===== config.mk =====
export PLATFORM = ihp-sg13g2
export DESIGN_NAME = tdm_demux8x1
export DESIGN_NICKNAME = d
export VERILOG_FILES = /design/src/rtl/tdm_demux8x1.sv
export SDC_FILE = /design/constraint.sdc
export NUM_CORES = 1
export LEC_CHECK = 0
export BUFFER_PORTS_ARGS = -buffer_cell sg13g2_buf_2
export CORE_ASPECT_RATIO = 1.4
export CORE_MARGIN = 20
export CORE_UTILIZATION = 35
export DETAILED_ROUTE_END_ITERATION = 10
export PLACE_DENSITY = 0.6
export SETUP_SLACK_MARGIN = 0.02
export SYNTH_ARGS = -nofsm -noshare
export SYNTH_HDL_FRONTEND = slang
export SYNTH_SLANG_ARGS = --single-unit

===== constraint.sdc =====
create_clock -name clk -period 2.1 [get_ports clk]
set_input_delay 0.105 -clock clk [delete_from_list [all_inputs] [get_ports clk]]
set_output_delay 0.105 -clock clk [all_outputs]
set_load 0.02 [all_outputs]

===== src/rtl/tdm_demux8x1.sv =====
// -----------------------------------------------------------------------------
// tdm_demux8x1
// Receive end of an 8-slot, 1-bit TDM serial link. Finds frame alignment from
// the fsync strobe, steps a 3-bit slot counter on every valid beat, collects
// the beats in a shadow register and presents one whole frame on o1..o8 at a
// time. A flywheel tolerates up to SYNC_LOSS-1 consecutive fsync mismatches
// before lock is dropped.
//
// Ports
//   clk          rising-edge clock
//   rst_n        synchronous reset, active-low
//   din          serial data bit for the current slot
//   din_valid    qualifies din/fsync this cycle (a "beat")
//   fsync        high on the beat carrying slot 0
//   o1..o8       channel bits of the last complete frame (slot 0 -> o1)
//   s0,s1,s2     slot expected on the next beat, s0 is the MSB
//   frame_valid  one-cycle pulse when o1..o8 update
//   locked       high while frame alignment is held
//   sync_err     one-cycle pulse on loss of lock
// -----------------------------------------------------------------------------
module tdm_demux8x1 #(
    parameter int SYNC_LOSS = 2     // consecutive mismatches that drop lock, 1..15
) (
    input  logic clk,
    input  logic rst_n,
    input  logic din,
    input  logic din_valid,
    input  logic fsync,
    output logic o1,
    output logic o2,
    output logic o3,
    output logic o4,
    output logic o5,
    output logic o6,
    output logic o7,
    output logic o8,
    output logic s0,
    output logic s1,
    output logic s2,
    output logic frame_valid,
    output logic locked,
    output logic sync_err
);

    typedef enum logic {
        ST_HUNT   = 1'b0,
        ST_LOCKED = 1'b1
    } state_t;

    localparam logic [4:0] LOSS_LIMIT = 5'(SYNC_LOSS);

    state_t     r_state;
    logic [2:0] r_slot;
    logic [3:0] r_miss;
    logic [6:0] r_shadow;      // slot 7 never needs storing: it arrives with the frame
    logic [7:0] r_out;
    logic       r_frame_valid;
    logic       r_sync_err;
    logic       r_locked;

    logic       w_slot_zero;
    logic       w_mismatch;
    logic [4:0] w_miss_inc;
    logic       w_loss;
    logic [6:0] w_hit;

    assign w_slot_zero = (r_slot == 3'd0);
    // fsync is expected exactly on slot 0; anything else is a mismatch
    assign w_mismatch  = fsync ? !w_slot_zero : w_slot_zero;
    assign w_miss_inc  = {1'b0, r_miss} + 5'd1;
    assign w_loss      = w_mismatch && (w_miss_inc >= LOSS_LIMIT);

    // one-hot decode of the shadow bit written by the current beat
    genvar gi;
    generate
        for (gi = 0; gi < 7; gi++) begin : g_hit
            assign w_hit[gi] = (r_slot == 3'(gi));
        end
    endgenerate

    always_ff @(posedge clk) begin
        if (!rst_n) begin
            r_state       <= ST_HUNT;
            r_slot        <= 3'd0;
            r_miss        <= 4'd0;
            r_shadow      <= 7'd0;
            r_out         <= 8'd0;
            r_frame_valid <= 1'b0;
            r_sync_err    <= 1'b0;
            r_locked      <= 1'b0;
        end else begin
            r_frame_valid <= 1'b0;
            r_sync_err    <= 1'b0;
            if (din_valid) begin
                case (r_state)
                    ST_HUNT: begin
                        if (fsync) begin
                            r_shadow <= {6'd0, din};
                            r_slot   <= 3'd1;
                            r_miss   <= 4'd0;
                            r_state  <= ST_LOCKED;
                            r_locked <= 1'b1;
                        end
                    end
                    ST_LOCKED: begin
                        if (w_loss) begin
                            r_sync_err <= 1'b1;
                            r_miss     <= 4'd0;
                            if (fsync) begin
                                // the strobe itself marks a new slot 0: realign at once
                                r_shadow <= {6'd0, din};
                                r_slot   <= 3'd1;
                            end else begin
                                r_shadow <= 7'd0;
                                r_slot   <= 3'd0;
                                r_state  <= ST_HUNT;
                                r_locked <= 1'b0;
                            end
                        end else begin
                            for (int i = 0; i < 7; i++) begin
                                if (w_hit[i]) begin
                                    r_shadow[i] <= din;
                                end
                            end
                            if (w_mismatch) begin
                                r_miss <= w_miss_inc[3:0];
                            end else if (w_slot_zero) begin
                                r_miss <= 4'd0;
                            end
                            if (r_slot == 3'd7) begin
                                r_out         <= {din, r_shadow};
                                r_frame_valid <= 1'b1;
                            end
                            r_slot <= r_slot + 3'd1;   // 7 wraps to 0
                        end
                    end
                    default: begin
                        r_state  <= ST_HUNT;
                        r_locked <= 1'b0;
                    end
                endcase
            end
        end
    end

    assign o1          = r_out[0];
    assign o2          = r_out[1];
    assign o3          = r_out[2];
    assign o4          = r_out[3];
    assign o5          = r_out[4];
    assign o6          = r_out[5];
    assign o7          = r_out[6];
    assign o8          = r_out[7];
    assign s0          = r_slot[2];
    assign s1          = r_slot[1];
    assign s2          = r_slot[0];
    assign frame_valid = r_frame_valid;
    assign locked      = r_locked;
    assign sync_err    = r_sync_err;

endmodule


==> results of run 1 <==
[power by group through the flow]
stage	sequential, mW	combinational, mW	clock [mW]
after floorplan	0.611	0.0427	0
after global placement	0.611	0.0519	0
after detailed placement	0.611	0.0530	0
after CTS	0.603	0.0531	0.189
after global routing	0.604	0.0601	0.205
final	0.604	0.0538	0.182
[cell families after synthesis]
group / synth area share (%)
simple gates: 22.1
compound gates: 12.2
flops: 51.1
buf+inv: 6.41
mux: 6.58
xor+xnor: 1.32
other cells: 0.329
[registers in the layout, indices dropped and copies added, names as in the netlist]
signal and count:
locked 1, r_shadow 7, sync_err 1, r_state 1, r_slot 3, frame_valid 1, r_miss 1, r_out 8
[final timing paths]
check                                 from                       end  cells past startpoint
setup / recovery    r_slot[0]$_SDFFE_PN0P_  r_shadow[4]$_SDFFE_PN0P_                      4
hold reg to reg   r_shadow[1]$_SDFFE_PN0P_  r_shadow[1]$_SDFFE_PN0P_                      2
setup reg to reg    r_slot[0]$_SDFFE_PN0P_  r_shadow[4]$_SDFFE_PN0P_                      4
hold / removal                       rst_n    r_miss[0]$_SDFFE_PN0P_                      3
[cells in the final DEF (no fill, tap or decap), types with 5 or more instances in the layout]
cell and instances:
sg13g2_buf_2 18, sg13g2_nand4_1 6, sg13g2_tiehi 23, sg13g2_a21oi_1 5, sg13g2_nand2_1 6, sg13g2_buf_4 5
sg13g2_buf_1 9, sg13g2_or2_1 5, sg13g2_and2_1 12, sg13g2_inv_1 6, sg13g2_mux2_1 8, sg13g2_o21ai_1 22
sg13g2_dfrbpq_1 23
[synthesized netlist by cell type, types with 2 or more instances]
| cell | count |
|---|---|
| sg13g2_mux2_1 | 8 |
| sg13g2_nand2_1 | 6 |
| sg13g2_nor3_1 | 4 |
| sg13g2_or2_1 | 5 |
| sg13g2_inv_1 | 5 |
| sg13g2_and2_1 | 12 |
| sg13g2_buf_4 | 3 |
| sg13g2_nor2_1 | 3 |
| sg13g2_dfrbpq_1 | 23 |
| sg13g2_o21ai_1 | 22 |
| sg13g2_nand2b_1 | 4 |
| sg13g2_nor2b_1 | 3 |
| sg13g2_nand3_1 | 4 |
| sg13g2_buf_8 | 2 |
| sg13g2_buf_1 | 2 |
| sg13g2_a21oi_1 | 5 |
| sg13g2_nand4_1 | 6 |
[worst max-delay path: stages, from the launching register on]
cell and delay (ns):
sg13g2_dfrbpq_1 0.24, sg13g2_nor3_2 0.26, sg13g2_or3_1 0.16, sg13g2_nand4_1 0.36, sg13g2_o21ai_1 0.18
[cell type report]
| cell class | count | area share [%] |
|---|---|---|
| clock inverters | 1 | 0.213 |
| clock buffers | 5 | 2.84 |
| flip-flops and latches | 23 | 44.0 |
| repair buffers | 27 | 8.94 |
| tie cells | 23 | 6.52 |
| multi-input cells | 91 | 36.4 |
| inverters | 5 | 1.06 |
[through the flow]
stage	util (%)	worst slack [ns]	power [mW]	cells	hold WS, ns
final	42.3	0.765	0.840	175	0.0810
after global routing	42.3	0.612	0.869	175	0.0781
after CTS	42.3	0.731	0.846	175	0.0752
after detailed placement	41.0	0.748	0.664	169	0.281
after global placement	41.0	0.770	0.663	169	0.280
after floorplan	-	1.05	0.654	150	0.244
[layer usage]
metal / track usage (%) / up-vias / part of all wire, %
Metal5: 0 / - / 0
Metal4: 0 / 0 / 2.0
Metal2: 11.4 / 426 / 60
Metal3: 5.33 / 21 / 38
Metal1: - / 534 / -
==> results by group, run 1 <==
Outcome
  • Result of the run: finished, final reports clean

Global route
  • Total overflow reported by the global router: 0
  • Number of global-route vias before repair: 958
  • Number of antenna violations at the first check in global routing: 0
  • Global-route wire length before repair: 6120 um
  • Global-route usage over all layers: 4.01%
  • Pin count of the biggest net entering global routing: 9

Floorplanning
  • Vert. Die Dim: 134 um
  • Initial cell density of the core: 36.5%
  • Area of the core: 6050 um2
  • Total number of placement rows: 24
  • Die span in x: 107 um
  • Total die area: 14300 um2
  • Number of top-level pins: 19
  • # Taps: 0

CTS
  • Buffer count from post-CTS setup fixing: 0
  • CTS H-tree lvls: 2
  • Largest buffer count on any clock path: 2
  • Clock tree from TritonCTS: done
  • Gates resized, CTS repair: 0
  • Register clock-pin slew on the reported worst setup and hold paths: 0.04 ns
  • Clock buffer count from CTS: 5
  • Root buffer cell: sg13g2_buf_4
  • CTS sink cnt: 23
  • Clock latency reported for the late side of the worst-skew pair: 0.19 ns
  • CTS Hold Buffers Added: 0

STA
  • Number of failing setup endpoints in the final timing report: 0
  • Worst-Margin Slew: 0.422 ns
  • Tightest slew margin relative to the limit: 83.2%
  • Number of max-fanout violations in the final report: 0
  • Post-Route Skew: 0.00241 ns
  • Tmin final: 1.33 ns
  • Maximum frequency from static timing analysis: 0.749 GHz
  • Sum Neg Setup Slack: 0 ns
  • Share of the clock period used by the worst path after layout: 63.5%
  • Hold Fails Final Rpt: 0
  • Final Slew Violations: 0
  • Setup repair after global routing missed its margin: false

Setup path
  • Startpoint-to-endpoint class of the critical path: register to register
  • CP Max Fanout: 8
  • CP arrival: 1.38 ns
  • Type of element capturing the critical path: register
  • Register-to-register setup slack: 0.77 ns
  • Worst setup SP type: register
  • Critical path data required time: 2.15 ns

Route
  • Number of vias after detailed routing: 981
  • WL Metal4: 74 um
  • Routed wl Metal3: 1460 um
  • Number of DRC markers after the initial detailed-route iteration: 72
  • Vias per cell: 5.61
  • Metal2 Wirelength: 2260 um
  • Remaining antenna violation count: 0
  • Detailed-route DRC error count: 0
  • Total detailed-routing wirelength: 3790 um
  • TritonRoute pass-1 iters: 4
  • Per-cell routed wire length: 21.7 um

Synth
  • Combined area of all synthesized cells: 2210 um2
  • Most used flip-flop cell after synthesis: sg13g2_dfrbpq_1
  • Distinct cells, synth: 28
  • Sequential cell area fraction in the yosys report: 51.1%
  • Number of synthesized register bits: 23
  • Cell taking the most area after synthesis: sg13g2_dfrbpq_1
  • Synthesized area per cell: 17.2 um2
  • Post-synth top area share: 51.1%
  • Cell types occupying the most area after synthesis: sg13g2_dfrbpq_1, sg13g2_o21ai_1, sg13g2_mux2_1
  • Yosys Warn Count: 1
  • Number of cells produced by synthesis: 128

Cells and area
  • Layout fillers: 389
  • Diode insertion count for antenna repair: 0
  • Fraction of final layout cells sized beyond drive strength 1: 13.7%
  • Final Cell Area: 2560 um2
  • Number of nets in the layout: 181
  • Total area of multi-input combinational cells: 931 um2
  • Synth-to-Final Area Change: 16.0%
  • Storage cell area: 1130 um2

Place
  • HPWL after detailed placement: 3070 um
  • Area after DPL: 2480 um2
  • Total of buffers placed on input and output ports: 18
  • Routability cong.: 0.479

Pwr
  • Leakage power: 225 nW
  • Clock power frac: 21.7%
  • Relative contribution of sequential cells to total power: 71.9%
  • Switching portion of total power: 16.0%
  • Power share of the combinational group: 6.4%
  • Net switching power of the design: 0.134 mW
  • Internal power of the cells: 0.705 mW
  • Peak supply drop: 0.00161 V
  • P per Cell Area: 328 nW/um2

Flow run
  • Number of max-cap violations: 0

Min path
  • Path category of the worst min-delay check: primary input to register
No activity file was read; power rests on OpenSTA's default activity.
==> run 2, diff against run 1 <==
Settings changed: PLACE_DENSITY 0.6 to 0.62.
Clock period 2.1 ns to 1.1 ns, I/O delays scaled along.
==> results by group, run 2 (synthesis results as in run 1) <==
Outcome
  • Result of the run: finished, final reports clean

Place
  • Total of buffers placed on input and output ports: 18
  • Routability cong.: 0.476
  • HPWL after detailed placement: 3110 um

Cells and area
  • Storage cell area: 1130 um2
  • Commonest cells after routing, fill and taps aside: sg13g2_tiehi, sg13g2_o21ai_1, sg13g2_buf_2, sg13g2_dfrbpq_1, sg13g2_and2_1
  • Biggest regs: r_out (8), r_shadow (7), r_slot (3)
  • Fraction of final layout cells sized beyond drive strength 1: 18.2%
  • Synth-to-Final Area Change: 19.6%
  • Layout fillers: 388
  • Most frequent standard cell in the layout excluding fill and tap cells: sg13g2_tiehi
  • Most flops, register: r_out
  • Diode insertion count for antenna repair: 0
  • Number of nets in the layout: 187
  • Total area of multi-input combinational cells: 933 um2
  • Largest register FFs: 8

Floorplanning
  • Total die area: 14300 um2
  • Initial cell density of the core: 36.5%
  • # Taps: 0
  • Die span in x: 107 um
  • Vert. Die Dim: 134 um
  • Area of the core: 6050 um2
  • Number of top-level pins: 19
  • Total number of placement rows: 24

STA
  • Post-Route Skew: 0.00169 ns
  • Number of max-fanout violations in the final report: 0
  • Tightest slew margin relative to the limit: 91.2%
  • Maximum frequency from static timing analysis: 0.981 GHz
  • Share of the clock period used by the worst path after layout: 92.7%
  • Hold Fails Final Rpt: 0
  • Worst-Margin Slew: 0.221 ns
  • Tmin final: 1.02 ns
  • Number of failing setup endpoints in the final timing report: 0
  • Final-layout worst hold slack: 0.0767 ns
  • Final Slew Violations: 0

CTS
  • Largest buffer count on any clock path: 2
  • Clock latency reported for the late side of the worst-skew pair: 0.19 ns
  • CTS H-tree lvls: 2
  • CTS Hold Buffers Added: 0
  • Register clock-pin slew on the reported worst setup and hold paths: 0.04 ns
  • Root buffer cell: sg13g2_buf_4
  • CTS sink cnt: 23
  • Clock buffer count from CTS: 5
  • Clock tree from TritonCTS: done

Setup path
  • Count of buffer and inverter cells on the critical path: 1
  • Startpoint-to-endpoint class of the critical path: register to register
  • Worst setup SP type: register
  • CP Max Fanout: 5
  • Crit path cell chain: and2_2 > nand4_1 > buf_2 > mux2_1 > and2_1
  • Largest stage delay on the critical path: 0.20 ns
  • Critical path data required time: 1.18 ns
  • Crit-path slowest cell: sg13g2_dfrbpq_2
  • Type of element capturing the critical path: register
  • CP arrival: 1.10 ns
  • Largest delay share family, worst path: simple AND/OR/NAND/NOR gates

Route
  • Number of vias after detailed routing: 1003
  • Total detailed-routing wirelength: 3900 um
  • Detailed-route DRC error count: 0
  • Remaining antenna violation count: 0
  • Vias per cell: 5.54
  • Number of DRC markers after the initial detailed-route iteration: 85
  • TritonRoute pass-1 iters: 4
  • Per-cell routed wire length: 21.6 um

Global route
  • Global-route wire length before repair: 6100 um
  • Pin count of the biggest net entering global routing: 9
  • Number of global-route vias before repair: 1004
  • Total overflow reported by the global router: 0
  • Number of antenna violations at the first check in global routing: 0
  • Global-route usage over all layers: 4.03%

Pwr
  • P per Cell Area: 612 nW/um2
  • Peak supply drop: 0.00370 V
  • Leakage power: 222 nW
  • PnR Total Power: 1.61 mW

Flow run
  • Number of max-cap violations: 0

Min path
  • Path category of the worst min-delay check: primary input to register
## run 2: area by class of cell
type	instances	area share, %
flip-flops and latches	23	42.9
multi-input cells	91	35.4
repair buffers	33	11.4
tie cells	23	6.33
clock buffers	5	2.75
inverters	5	1.03
clock inverters	1	0.206
## run 2: power breakdown
| part | total [mW] | internal (mW) | switching (mW) |
|---|---|---|---|
| sequential | 1.15 | 1.15 | 0.00735 |
| combinational | 0.120 | 0.0436 | 0.0768 |
| clock | 0.340 | 0.170 | 0.169 |
## run 2: repair_timing
| item | 4_1_cts | 5_1_grt |
|---|---|---|
| gates resized for setup | 1 | 8 |
| pin swaps | 0 | 3 |
| setup buffers | 1 | 3 |
| endpoints found under the setup margin | 10 | 13 |
## run 2: metrics by stage
step,TNS (ns),util [%],cells,area (um2),setup WS [ns]
after floorplan,0,-,150,2370,0.0475
after global placement,0,41.2,171,2490,0.0328
after detailed placement,0,41.2,171,2490,0.0170
after CTS,0,42.8,178,2590,0.0196
after global routing,-0.00371,43.6,181,2640,-0.00371
final,0,43.6,181,2640,0.0802
## run 2: worst register-to-register path: cells and delay by family, from the launching register on
kind,cells,stage delay [ns]
and+or+nand+nor,3,0.39
muxes,1,0.15
DFF,1,0.20
buffers and inverters,1,0.16
## run 2: per-layer routing
| metal | track usage (%) | share of wire [%] | wire length, um | up-vias |
|---|---|---|---|---|
| Metal1 | - | - | - | 544 |
| Metal2 | 11.4 | 59 | 2310 | 431 |
| Metal3 | 5.36 | 37 | 1450 | 28 |
| Metal4 | 0.0339 | 3.6 | 142 | 0 |
| Metal5 | 0 | 0 | 0 | - |
## run 2: final timing paths
check,start,endpoint,slack [ns],cells after the start
worst min register to register,r_shadow[1]$_SDFFE_PN0P_,r_shadow[1]$_SDFFE_PN0P_,0.31,2
worst max register to register,r_state$_SDFFE_PN0P_,r_out[3]$_SDFFE_PN0P_,0.08,5
worst min-delay path,rst_n,r_out[1]$_SDFFE_PN0P_,0.08,2
worst max-delay path,r_state$_SDFFE_PN0P_,r_out[3]$_SDFFE_PN0P_,0.08,5
